File: src/rtl/sender_arbiter_pkg.sv
// Shared constants for the bundled-data channel: default bus width, counter
// width and the 2-bit state encoding used by the sender.
package sender_arbiter_pkg;

    localparam int unsigned DATA_MSB_DEF = 7;
    localparam int unsigned CNT_W        = 16;

    localparam logic [1:0] ST_IDLE   = 2'd0;
    localparam logic [1:0] ST_LOAD   = 2'd1;
    localparam logic [1:0] ST_REQ_HI = 2'd2;
    localparam logic [1:0] ST_REQ_LO = 2'd3;

    typedef enum logic [1:0] {
        IDLE   = ST_IDLE,
        LOAD   = ST_LOAD,
        REQ_HI = ST_REQ_HI,
        REQ_LO = ST_REQ_LO
    } state_t;

endpackage

File: src/rtl/sender_arbiter_dffs.sv
// Single D flop with asynchronous active-high reset to zero.
module sender_arbiter_dffs (
    input  logic clk,
    input  logic reset,
    input  logic d,
    output logic q
);

    always_ff @(posedge clk or posedge reset) begin
        if (reset) begin
            q <= 1'b0;
        end else begin
            q <= d;
        end
    end

endmodule

File: src/rtl/sender_arbiter_sync2.sv
// Two-flop synchronizer bringing an asynchronous level into the local clock.
module sender_arbiter_sync2 (
    input  logic clk,
    input  logic reset,
    input  logic d,
    output logic q
);

    logic meta;

    sender_arbiter_dffs u_ack_m (
        .clk   (clk),
        .reset (reset),
        .d     (d),
        .q     (meta)
    );

    sender_arbiter_dffs u_ack_s (
        .clk   (clk),
        .reset (reset),
        .d     (meta),
        .q     (q)
    );

endmodule

File: src/rtl/sender_arbiter.sv
// Transmit side of the 4-phase bundled-data channel: round-robin arbitration
// among NSRC sources and full req/ack sequencing of each transfer.
module sender_arbiter
    import sender_arbiter_pkg::*;
#(
    parameter int unsigned DATA_MSB = DATA_MSB_DEF,
    parameter int unsigned NSRC     = 4
) (
    input  logic                         clk_tx,
    input  logic                         reset,
    input  logic [NSRC-1:0]              src_valid,
    input  logic [NSRC*(DATA_MSB+1)-1:0] src_data,
    output logic [NSRC-1:0]              src_done,
    output logic                         req,
    output logic [DATA_MSB:0]            data,
    input  logic                         ack,
    output logic                         busy,
    output logic [CNT_W-1:0]             xfer_cnt
);

    localparam int unsigned DW = DATA_MSB + 1;
    localparam int unsigned SW = $clog2(NSRC);

    state_t            state;
    state_t            state_nxt;
    logic              ack_s;
    logic [1:0]        fill;
    logic [SW-1:0]     ptr;
    logic [SW-1:0]     ptr_nxt;
    logic [SW-1:0]     gid;
    logic [SW-1:0]     gid_nxt;
    logic [SW-1:0]     win;
    logic              found;
    int unsigned       idx;
    logic              req_nxt;
    logic [DW-1:0]     data_nxt;
    logic [NSRC-1:0]   done_nxt;
    logic [CNT_W-1:0]  cnt_nxt;
    logic [DW-1:0]     words [NSRC];

    sender_arbiter_sync2 u_ack_sync (
        .clk   (clk_tx),
        .reset (reset),
        .d     (ack),
        .q     (ack_s)
    );

    for (genvar g = 0; g < NSRC; g++) begin : g_word
        assign words[g] = src_data[g*DW +: DW];
    end

    // Priority encoder rotated so that the search starts at ptr.
    always_comb begin
        win   = '0;
        found = 1'b0;
        idx   = 0;
        for (int unsigned i = 0; i < NSRC; i++) begin
            idx = 32'(ptr) + i;
            if (idx >= NSRC) begin
                idx = idx - NSRC;
            end
            if (!found && src_valid[SW'(idx)]) begin
                found = 1'b1;
                win   = SW'(idx);
            end
        end
    end

    // Next-state and registered-output logic.
    always_comb begin
        state_nxt = state;
        req_nxt   = req;
        data_nxt  = data;
        gid_nxt   = gid;
        ptr_nxt   = ptr;
        done_nxt  = '0;
        cnt_nxt   = xfer_cnt;
        case (state)
            IDLE: begin
                // fill[1] keeps the guard honest until ack_s reflects the real ack after reset.
                if (found && !ack_s && fill[1]) begin
                    data_nxt  = words[win];
                    gid_nxt   = win;
                    state_nxt = LOAD;
                end
            end
            LOAD: begin
                req_nxt   = 1'b1;
                state_nxt = REQ_HI;
            end
            REQ_HI: begin
                if (ack_s) begin
                    req_nxt       = 1'b0;
                    done_nxt[gid] = 1'b1;
                    cnt_nxt       = xfer_cnt + CNT_W'(1);
                    state_nxt     = REQ_LO;
                end
            end
            REQ_LO: begin
                if (!ack_s) begin
                    ptr_nxt   = (gid == SW'(NSRC - 1)) ? '0 : gid + SW'(1);
                    state_nxt = IDLE;
                end
            end
            default: state_nxt = IDLE;
        endcase
    end

    always_ff @(posedge clk_tx or posedge reset) begin
        if (reset) begin
            state    <= IDLE;
            req      <= 1'b0;
            data     <= '0;
            src_done <= '0;
            xfer_cnt <= '0;
            ptr      <= '0;
            gid      <= '0;
            fill     <= '0;
        end else begin
            state    <= state_nxt;
            req      <= req_nxt;
            data     <= data_nxt;
            src_done <= done_nxt;
            xfer_cnt <= cnt_nxt;
            ptr      <= ptr_nxt;
            gid      <= gid_nxt;
            fill     <= {fill[0], 1'b1};
        end
    end

    assign busy = (state != IDLE);

endmodule

File: config.mk
export PLATFORM = ihp-sg13g2
export DESIGN_NAME = sender_arbiter
export DESIGN_NICKNAME = d
export VERILOG_FILES = /design/src/rtl/sender_arbiter_pkg.sv /design/src/rtl/sender_arbiter_dffs.sv /design/src/rtl/sender_arbiter_sync2.sv /design/src/rtl/sender_arbiter.sv
export SDC_FILE = /design/constraint.sdc
export NUM_CORES = 1
export LEC_CHECK = 0
export BUFFER_PORTS_ARGS = -buffer_cell sg13g2_buf_2
export CORE_MARGIN = 17
export CORE_UTILIZATION = 25
export DETAILED_ROUTE_END_ITERATION = 6
export GPL_TIMING_DRIVEN = 0
export PLACE_DENSITY_LB_ADDON = 0.08
export SETUP_SLACK_MARGIN = 0.5
export SYNTH_ARGS = -nofsm -noshare
export SYNTH_HDL_FRONTEND = slang
export SYNTH_HIERARCHICAL = 1
export SYNTH_SLANG_ARGS = --single-unit
File: constraint.sdc
create_clock -name clk_tx -period 1.45 [get_ports clk_tx]
set_clock_uncertainty 0.05 [all_clocks]
set_input_delay 0.29 -clock clk_tx [delete_from_list [all_inputs] [get_ports clk_tx]]
set_output_delay 0.29 -clock clk_tx [all_outputs]
set_load 0.03 [all_outputs]
# Word level (Yosys, flattened, before mapping)

Cells that the tools add are included.
W data, S select, Z words.

Mux-type cells: 34
$add $sub $neg: 9
Bitwise gates (word level): 2
Order comparisons: 11
Reduce and logical (&&, ||, !) cells: 18
Eq/ne operators: 7

Operators with widths:

| cell                    | count |
|---|---|
| $mux W2                 | 12 |
| $add A16 B1 Y16 const B | 1 |
| $bmux W8 S2             | 1 |
| $mux W8                 | 2 |
| $lt A2 B3 Y1 const B    | 5 |
| $ge A3 B3 Y1 const B    | 4 |
| $mux W1                 | 10 |
| $bmux W1 S2             | 4 |
| $mux W4                 | 2 |
| $pmux W2 S4             | 1 |
| $reduce_and A2 Y1       | 4 |
| $sub A2 B1 Y2 const B   | 4 |
| $add A2 B2 Y3 const B   | 2 |
| $eq A2 B2 Y1 const B    | 3 |
| $logic_and A1 B1 Y1     | 6 |
| $logic_not A1 Y1        | 4 |
| $ne A2 B2 Y1 const B    | 2 |
| $reduce_bool A2 Y1      | 2 |
| $add A2 B1 Y3 const B   | 1 |
| $ge A2 B3 Y1 const B    | 1 |
| $not A2 Y3              | 1 |
| $reduce_and A3 Y1       | 1 |
| $add A2 B1 Y2 const B   | 1 |
| $demux W1 S2            | 1 |
| 6 further kinds         | 6 |

Logic and storage cells: 91
Input bits: 39
Output and inout bits: 30
Register bits after elaboration: 39

# Longest topological paths before layout

Gate-level depths: netlist of the first run.

Depth in word-level cells: 18
Gate-level depth with buffers: 7
Depth with buffers taken out: 5

# By module

Netlist of the first run, hierarchy kept.

By module, submodules not included:

| module              | area each (µm²) | sequential area each (µm²) | times used | cells an instance |
|---|---|---|---|---|
| sender_arbiter      | 3,131.6         | 1,812.6                    | 1          | 137 |
| sender_arbiter_dffs | 56.2            | 49.0                       | 2          | 2 |

# Least setup slack after synthesis of the first run

Ideal clock, no wire load.

Path type: input -> register
Start: in src_valid[0]
End: reg data[0]
Path buffers: 1
Arrival time: 1,051 ps
Slack: 227 ps
Cell stages on the path: 6
Library setup time: 122 ps
Required time: 1,278 ps
Path through: a21oi_1 -> o21ai_1 -> a21oi_1 -> buf_2 -> mux4_1 -> mux2_1

Longest elaborated chain between the ends: 16
Elaborated cells between the ends (all ways): 29
Classes of those cells: 19 x mux; 1 x bitwise; 9 x reduce/logical

RTL lines:

| what                                       | RTL line              | RTL |
|---|---|---|
| start, declared                            | sender_arbiter.sv:11  | `input logic [NSRC-1:0] src_valid,` |
| $bmux W1 S2                                | sender_arbiter.sv:62  | `if (!found && src_valid[SW'(idx)]) begin` |
| $mux W1 (not written as such)              | sender_arbiter.sv:62  |  |
| $mux W1                                    | sender_arbiter.sv:62  |  |
| $logic_not A1 Y1                           | sender_arbiter.sv:62  |  |
| $logic_and A1 B1 Y1                        | sender_arbiter.sv:62  |  |
| $mux W1                                    | sender_arbiter.sv:62  |  |
| $logic_not A1 Y1                           | sender_arbiter.sv:62  |  |
| $logic_and A1 B1 Y1                        | sender_arbiter.sv:62  |  |
| $mux W1                                    | sender_arbiter.sv:62  |  |
| $logic_not A1 Y1                           | sender_arbiter.sv:62  |  |
| $logic_and A1 B1 Y1                        | sender_arbiter.sv:62  |  |
| $mux W2                                    | sender_arbiter.sv:62  |  |
| $not A2 Y3 (not written as such)           | sender_arbiter.sv:82  | `data_nxt = words[win];` |
| $bmux W8 S2                                | sender_arbiter.sv:82  |  |
| $mux W8 (not written as such) (2 in a row) | sender_arbiter.sv:82  |  |
| end signal, assigned                       | sender_arbiter.sv:122 | `data <= data_nxt;` |
| end, declared                              | sender_arbiter.sv:15  | `output logic [DATA_MSB:0] data,` |

Several ways; a longest one is shown, not always the timed one. The select of a mux whose other input is x is not followed.
A chain may end at the register's enable or synchronous reset.

# Final worst setup path of the first run

Start: reg xfer_cnt[1]
End: reg xfer_cnt[14]

Longest elaborated chain between the ends: 1

RTL lines:

| what                   | RTL line              | RTL |
|---|---|---|
| start, declared        | sender_arbiter.sv:18  | `output logic [CNT_W-1:0] xfer_cnt` |
| start signal, assigned | sender_arbiter.sv:124 | `xfer_cnt <= cnt_nxt;` |
| $add A16 B1 Y16        | sender_arbiter.sv:95  | `cnt_nxt = xfer_cnt + CNT_W'(1);` |

No other way between the ends.

==> flow_summary.toml, run 1 <==
[worst_setup_path]
critical_path.top_delay_family = "simple AND/OR/NAND/NOR gates"
cp.arrival_ns = 1.25
slowest_stage = "dfrbpq_2"
criticalPathCategory = "register to register"
end_kind = "register"
reg2reg_from = "xfer_cnt[1]"
cp.required_ns = 1.51
worstPathMaxFanout = 4
crit_path_start_kind = "register"
path_cells = "nand3_1, nor4_2, buf_1, buf_2, and3_2, buf_1, nand2_2, xnor2_1"
crit_buf_inv = 3
cpPeakStageDelay_ns = 0.20
cp_common_cell = "buf_1"
r2r_slack_ns = 0.26
critPathLaunch = "xfer_cnt[1]"

[yosys]
ys_seq_area_share_pct = 58.9
syn_inst = 141
synth_compound_area_share_pct = 4.70
synth-simple-area-share_pct = 9.79
synthTopCellsByArea = "dfrbpq_1 (59%), mux4_1 (9.4%), xnor2_1 (5.8%)"
synth_mux_area_share_pct = 14.4
ys_warn_count = 6
ys.flop_type = "dfrbpq_1"
synth_comb_area_leader = "multiplexers"
synth_seq_cells = 39
yosys.area.top_type = "dfrbpq_1"
yosys.area.top_type_share_pct = 58.9
syn_area_per_cell_um2 = 23.0
synth_xor_area_share_pct = 7.61
ys_types = 30
syn_nets = 180
syn-cell-area_um2 = 3240

[timing]
fmax_mhz = 839
hold_violations = 0
fin_hold_ws_ns = 0.102
worst_pin_slew_ns = 0.227
fin_crit_ns = 1.19
rsz0062_at_grt = "yes"
drv_fanout = 0
slew_headroom_pct = 90.9
slew_viol_final = 0
fin_crit_sh_pct = 82.2
finalSetupViolCount = 0

[detailed_routing]
drtIter0Drc = 40
final_antenna_net_count = 0
vias = 1370
totalWireLength_um = 7280
drc = 0
wl_per_cell_um = 27.9
via_per_inst = 5.25
drt_pass1_iterations = 4

[placed_design]
hpwl_um = 5560
placed_cell_area_um2 = 3970
port_buffers = 68
gp_congestion = 0.527

[die]
dieWidth_um = 148
fp.coreArea_um2 = 12400
dieArea_um2 = 21900
io_pins = 69
taps = 0
initial_core_util_pct = 26.1
rows = 29
chipHeight_um = 148

[worst_hold_path]
worstHoldStart = "ack"
worstHoldPathType = "primary input to register"

[layout]
layout_commonest_cell = "buf_2"
final_area_um2 = 4610
nFillCells = 792
final_nets = 295
layout_common_cells = "buf_2 (67), buf_1 (27), dfrbpq_1 (25)"
drive_gt1_share_pct = 48.3
area_growth_pct = 42.2
num_antenna_cells = 0

[global_routing]
grt_overflow_total = 0
first_global_vias = 1514
grt_start_max_net_pins = 9
antenna_found_initial = 0
grt_pass1_wl_um = 10700
grt_use_total_pct = 4.54

[cts]
insertion_delay_ns = 0.22
cts-root-buf = "buf_4"
ctsHoldBuffers = 0
clk_path_buf_depth = 2
clock-sinks = 39
clk_pin_slew_worst_paths_ns = 0.04
cts_tree = "built"
htree_num_levels = 3
cts_made_buffers = 9

[job]
maxCapViolCount = 0

[status]
status = "complete, no violations"

[power]
peakVddDrop_uv = 9820
leakagePower_uw = 0.517
powerDensity_nw_per_um2 = 802
[synthesized netlist by cell type (2+ instances only)]
master / count
nand3_1: 5
o21ai_1: 6
dfrbpq_1: 39
xor2_1: 4
nand4_1: 2
inv_2: 2
nor2_1: 3
nor3_1: 4
nand2_1: 9
mux2_1: 9
xnor2_1: 13
a21oi_1: 5
inv_1: 13
nor4_1: 2
buf_2: 2
mux4_1: 8
and4_1: 2
[what timing repair did]
item	CTS	global route
resized for setup	29	23
setup endpoints to repair	32	51
pin swaps	9	9
endpoints found under the hold margin	0	0
setup buffers	17	11
[sequential cells by signal, indices dropped and copies added, names as in the netlist]
signal / flops
xfer_cnt: 16
data: 8
src_done: 4
fill: 2
gid: 2
ptr: 2
state: 2
req: 1
u_ack_sync/u_ack_m/q: 1
u_ack_sync/u_ack_s/q: 1
[worst paths after layout]
check                                        to  depth (start not counted)
min in group asynchronous  u_ack_sync/u_ack_m/q                          2
max in group asynchronous           xfer_cnt[8]                          4
hold / removal             u_ack_sync/u_ack_m/q                          1
setup / recovery                   xfer_cnt[14]                          8
hold reg to reg            u_ack_sync/u_ack_s/q                          0
setup reg to reg                   xfer_cnt[14]                          8
[final cells by class]
| type | count | area, µm² | share of cell area, % |
|---|---|---|---|
| Sequential cell | 39 | 1940 | 42.0 |
| Multi-Input combinational cell | 82 | 1220 | 26.6 |
| Timing Repair Buffer | 104 | 1100 | 23.8 |
| Clock buffer | 15 | 174 | 3.78 |
| Inverter | 15 | 88.9 | 1.93 |
| Buffer | 4 | 76.2 | 1.65 |
| Tie cell | 1 | 7.26 | 0.157 |
| Clock inverter | 1 | 5.44 | 0.118 |
[per-stage QoR]
step / cells / power (µW) / setup WS (ns) / setup TNS, ns / utilization (%)
CTS: 250 / 3650 / 0.230 / 0 / 35.4
finish: 261 / 3700 / 0.258 / 0 / 37.1
global route: 261 / 3880 / 0.175 / 0 / 37.1
detailed placement: 217 / 3020 / -0.246 / -1.67 / 31.9
global placement: 209 / 2970 / 0.175 / 0 / 31.5
floorplan: 141 / 2670 / 0.299 / 0 / -
[per-layer routing]
metal | routed length [µm] | share of wire (%) | GRT usage, %
Metal2 | 4220 | 58 | 11.9
Metal3 | 2980 | 41 | 6.78
Metal4 | 78 | 1.1 | 0.126
Metal5 | 0 | 0 | 0
[report_power, final]
group | internal (µW) | total [µW] | switching [µW]
Combinational | 627 | 1190 | 566
Sequential | 1860 | 1980 | 123
Clock | 276 | 522 | 245
[kinds of logic after synthesis]
kind of cell              after synthesis
AOI/OAI and AO/OA                      15
xor gates and xnor gates               17
buffers and inverters                  19
DFF                                    39
muxes                                  17
other                                   1
and+or+nand+nor                        33
No activity file was read; power rests on OpenSTA's default activity.
==> run 2, diff against run 1 <==
- ABC_AREA: unset -> 1
- clock period: 1.45 -> 1 ns (I/O delays scaled with it)
==> flow_summary.toml, run 2 <==
[cts]
cts_made_buffers = 9
clock-sinks = 39
cts-root-buf = "buf_4"
insertion_delay_ns = 0.23
clk_path_buf_depth = 2
htree_num_levels = 3
clk_pin_slew_worst_paths_ns = 0.04
cts_tree = "built"

[power]
switching_power_uw = 2410
power_uw = 7740
internal-power_uw = 5330
comb_power_share_pct = 52.3
powerDensity_nw_per_um2 = 1250
clkPwrFrac_pct = 9.8
peakVddDrop_uv = 13500
switching_share_pct = 31.2
leakagePower_uw = 0.589
seq_power_share_pct = 38.0

[die]
dieArea_um2 = 24700
initial_core_util_pct = 25.6
chipHeight_um = 157
rows = 32
dieWidth_um = 157
io_pins = 69
fp.coreArea_um2 = 14900
taps = 0

[placed_design]
port_buffers = 68
place_ws_ns = -0.678
placed_cell_area_um2 = 4680
hpwl_um = 6190
gp_congestion = 0.513

[global_routing]
grt_overflow_total = 0
grt_start_max_net_pins = 9
antenna_found_initial = 0
grt_use_total_pct = 4.83
first_global_vias = 2067
grt_pass1_wl_um = 13100

[worst_setup_path]
slowest_stage = "dfrbpq_1"
cpPeakStageDelay_ns = 0.19
critical_path.top_delay_family = "simple AND/OR/NAND/NOR gates"
crit_buf_inv = 3
r2r_slack_ns = -0.36
criticalPathCategory = "register to register"
worstPathMaxFanout = 8
crit_path_start_kind = "register"
reg2regPathDepth = 12
end_kind = "register"
cp_common_cell = "buf_8"
path_cells = "buf_8, xnor2_1, nor2_1, nor2_2, nand2_1, nand3_1, nand2_2, buf_8, buf_8, nand2b_1, nand3b_1, nand3_1"
r2r_end = "data[2]"
cp.arrival_ns = 1.42
reg2reg_from = "ptr[0]"
cp.required_ns = 1.06

[yosys]
syn_area_per_cell_um2 = 15.2
yosys.area.top_type_share_pct = 50.3
synth_comb_area_leader = "simple AND/OR/NAND/NOR gates"
synth-simple-area-share_pct = 33.5
synthTopCellsByCount = "nand2_1 (43), dfrbpq_1 (39), inv_1 (29)"
synth_mux_area_share_pct = 0
synth.most_common_cell = "nand2_1"
synthTopCellsByArea = "dfrbpq_1 (50%), nand2_1 (8.2%), nand3_1 (5.7%)"
syn_nets = 289
synth_xor_area_share_pct = 5.73
synth_compound_area_share_pct = 2.48
ys.flop_type = "dfrbpq_1"
syn_inst = 250
ys_seq_area_share_pct = 50.3
ys_warn_count = 6
syn-cell-area_um2 = 3800
synth_seq_cells = 39
ys_types = 25
yosys.area.top_type = "dfrbpq_1"

[timing]
slew_viol_final = 0
worst_pin_slew_ns = 0.155
fin_crit_ns = 1.36
drv_fanout = 0
fin_hold_ws_ns = 0.00772
fmax_mhz = 734
finalSetupViolCount = 22
slew_headroom_pct = 93.8
fin_crit_sh_pct = 136
fin_ws_ns = -0.363
hold_violations = 0
rsz0062_at_grt = "yes"

[layout]
final_nets = 437
num_antenna_cells = 0
area_growth_pct = 62.4
reg_top3 = "xfer_cnt: 16 flops, data: 8 flops, src_done: 4 flops"
layout_commonest_cell = "buf_2"
top_register = "xfer_cnt"
layout_common_cells = "buf_2 (54), buf_1 (45), buf_8 (40)"
largest_reg_flops = 16
drive_gt1_share_pct = 52.7
final_area_um2 = 6170

[detailed_routing]
metal4_length_um = 35
drt_pass1_iterations = 4
route.metal3.wl_um = 3880
wl_per_cell_um = 21.0
drtIter0Drc = 42
topRoutingLayerUsed = "Metal4"
vias = 1887
drt-metal2-wl_um = 4530
final_antenna_net_count = 0
via_per_inst = 4.69
drc = 0
totalWireLength_um = 8440

[worst_hold_path]
worstHoldStart = "ack"
worstHoldPathType = "primary input to register"
worstHoldPathCells = 1
min_to = "u_ack_sync/u_ack_m/q"

[status]
failed_checks = "setup timing"
status = "complete, but fails checks"

[job]
maxCapViolCount = 0
-- run 2: layer usage --
metal   GRT usage (%)  vias to the layer above
Metal1              -                     1115
Metal5              0                        -
Metal3           8.18                       14
Metal4              0                        0
Metal2           11.5                      758
-- run 2: final cells by class --
| cell class | instances | area (µm²) |
|---|---|---|
| fill | 968 | 8690 |
| sequential | 39 | 1970 |
| timing repair buffer | 137 | 1890 |
| multi-input combinational | 170 | 1780 |
| inverter | 36 | 269 |
| clock buffer | 14 | 167 |
| buffer | 4 | 94.3 |
| tie | 1 | 7.26 |
| clock inverter | 1 | 5.44 |
-- run 2: repair_timing --
action | CTS | global route
setup buffers | 37 | 23
endpoints found under the setup margin | 97 | 65
gates resized for setup | 132 | 19
pin swaps | 31 | 26
hold endpoints to repair | 1 | 1
gates cloned | 0 | 0
-- run 2: power by group through the flow --
stage / clock network (µW) / registers (µW) / logic (µW)
3_3_place_gp: 0 / 2910 / 2580
5_1_grt: 850 / 2970 / 4390
4_1_cts: 790 / 2950 / 3840
3_5_place_dp: 0 / 2910 / 2620
6_report: 757 / 2940 / 4040
2_1_floorplan: 0 / 3120 / 1700
-- run 2: stage by stage --
step	TNS [ns]	cells	utilization, %
3_5_place_dp	-7.96	327	31.5
3_3_place_gp	-6.73	318	31.0
6_report	-5.98	402	41.5
2_1_floorplan	-3.80	250	-
5_1_grt	-8.89	402	41.5
4_1_cts	-5.82	379	40.1
-- run 2: worst reg2reg max path, stage delays in order (launching register included) --
cell and delay [ns]:
dfrbpq_1 0.19, buf_8 0.09, xnor2_1 0.13, nor2_1 0.07
nor2_2 0.09, nand2_1 0.07, nand3_1 0.06, nand2_2 0.10
buf_8 0.11, buf_8 0.08, nand2b_1 0.04, nand3b_1 0.11
nand3_1 0.06
-- run 2: worst max path at each step --
stage               cells past startpoint            to         from  slack (ns)
finish                                 12       data[2]       ptr[0]       -0.36
global route                            9  xfer_cnt[15]  xfer_cnt[1]       -0.49
floorplan                               9  xfer_cnt[15]  xfer_cnt[2]       -0.37
detailed placement                     12       data[2]       ptr[1]       -0.68
global placement                        9  xfer_cnt[15]  xfer_cnt[2]       -0.51
CTS                                    14       data[2]       ptr[0]       -0.39
-- run 2: logic make-up (layout without fill, tap and decap cells) --
group,after synthesis,count (layout)
compound gates,10,10
other cells,1,1
xor+xnor,15,15
simple gates,145,145
flops,39,39
buf+inv,40,192
==> run 3, diff against run 2 <==
- ABC_AREA: 1 -> unset
- HOLD_SLACK_MARGIN: unset -> 0.05
==> flow_summary.toml, run 3 (same netlist as run 1, synthesis figures left out) <==
[cts]
cts_made_buffers = 9
clk_path_buf_depth = 2
clk_pin_slew_worst_paths_ns = 0.04
htree_num_levels = 3
cts_tree = "built"
insertion_delay_ns = 0.22
clock-sinks = 39
cts-root-buf = "buf_4"

[worst_setup_path]
end_kind = "register"
criticalPathCategory = "register to register"
cpPeakStageDelay_ns = 0.19
cp_common_cell = "buf_8"
slowest_stage = "dfrbpq_2"
crit_path_start_kind = "register"
reg2regPathDepth = 9
cp.arrival_ns = 1.33
path_cells = "nand3b_1, buf_8, nor4_2, and2_1, buf_8, buf_1, buf_8, nand2_2, xnor2_1"
r2r_slack_ns = -0.27
worstPathMaxFanout = 6
reg2reg_from = "state[0]"
cp.required_ns = 1.06
r2r_end = "xfer_cnt[10]"

[global_routing]
first_global_vias = 1603
grt_use_total_pct = 4.91
grt_overflow_total = 0
grt_pass1_wl_um = 11600
grt_start_max_net_pins = 9
antenna_found_initial = 0

[job]
maxCapViolCount = 0

[detailed_routing]
final_antenna_net_count = 0
vias = 1493
via_per_inst = 5.29
wl_per_cell_um = 27.4
drt_pass1_iterations = 4
drtIter0Drc = 51
totalWireLength_um = 7740
drc = 0

[die]
dieArea_um2 = 21900
initial_core_util_pct = 26.1
dieWidth_um = 148
fp.coreArea_um2 = 12400
taps = 0
rows = 29
io_pins = 69
chipHeight_um = 148

[worst_hold_path]
worstHoldPathType = "primary input to register"
worstHoldStart = "ack"
min_to = "u_ack_sync/u_ack_m/q"
worstHoldPathCells = 1

[layout]
ff_latch_area_um2 = 1970
drive_gt1_share_pct = 56.4
area_growth_pct = 67.7
final_nets = 316
reg_top3 = "xfer_cnt: 16 flops, data: 8 flops, src_done: 4 flops"
layout_commonest_cell = "buf_2"
postLayoutCoreUtil_pct = 43.8
layout_common_cells = "buf_2 (45), buf_8 (42), buf_1 (39)"
multiInputGateArea_um2 = 1260
top_register = "xfer_cnt"
largest_reg_flops = 16
nFillCells = 756
num_antenna_cells = 0

[power]
internal-power_uw = 4600
comb_power_share_pct = 38.7
powerDensity_nw_per_um2 = 1130
peakVddDrop_uv = 7650
switching_share_pct = 25.1
seq_power_share_pct = 48.5
leakagePower_uw = 0.486
power_uw = 6140
clkPwrFrac_pct = 12.8
switching_power_uw = 1540

[placed_design]
place_ws_ns = -0.598
gp_congestion = 0.576
port_buffers = 68
hpwl_um = 5520

[timing]
worst_pin_slew_ns = 0.183
hold_violations = 0
fmax_mhz = 790
drv_fanout = 0
fin_crit_ns = 1.27
fin_crit_sh_pct = 127
slew_headroom_pct = 92.7
fin_ws_ns = -0.267
fin_hold_ws_ns = 0.00753
finalSetupViolCount = 24
slew_viol_final = 0
rsz0062_at_grt = "yes"

[status]
status = "complete, but fails checks"
failed_checks = "setup timing"
==> run 3: worst max-delay path by stage <==
stage / start / to / slack [ns]
floorplan: xfer_cnt[0] / xfer_cnt[9] / -0.14
global placement: u_ack_sync/u_ack_s/q / xfer_cnt[12] / -0.27
detailed placement: src_valid[0] / data[1] / -0.60
CTS: state[0] / xfer_cnt[9] / -0.27
global route: state[0] / xfer_cnt[9] / -0.34
finish: state[0] / xfer_cnt[10] / -0.27
==> run 3: metrics by stage <==
step / instance area, µm² / instances / TNS (ns)
after global routing: 5440 / 282 / -5.28
after detailed placement: 4050 / 218 / -12.46
after floorplan: 3360 / 141 / -1.27
final: 5440 / 282 / -3.44
after global placement: 3980 / 209 / -3.50
after CTS: 5220 / 267 / -3.96
==> run 3: metal layers <==
layer	routed length [µm]	vias to the layer above	part of all wire, %	GRT usage (%)
Metal2	4400	658	57	12.9
Metal3	3230	26	42	7.41
Metal4	104	0	1.3	0
Metal5	0	-	0	0
Metal1	-	809	-	-
==> run 3: layout make-up <==
class,instances,share of cell area (%)
plain buffers,4,1.57
clock buffers,15,3.20
clock inverters,1,0.100
inverters,15,1.83
multi-input cells,82,23.2
flip-flops and latches,39,36.2
tie cells,1,0.133
repair buffers,125,33.8
==> run 3: power groups by stage <==
stage               clock network (µW)  logic (µW)  registers [µW]
global route                       884        2520            3010
detailed placement                   0        1480            2930
floorplan                            0         753            3160
CTS                                814        2270            2980
global placement                     0        1440            2920
finish                             787        2380            2980
==> run 3: what timing repair did <==
action                                 4_1_cts  5_1_grt
resized for setup                          115       18
setup buffers                               33       15
cloned                                       0        0
setup endpoints to repair                  100       65
pin swaps                                   16        8
endpoints found under the hold margin        1        1
==> run 3: critical path, delay by kind of cell, from the launching register on <==
family / cells / cell delay (ns)
xor gates and xnor gates: 1 / 0.09
buffers and inverters: 4 / 0.34
and+or+nand+nor: 4 / 0.47
DFF: 1 / 0.19
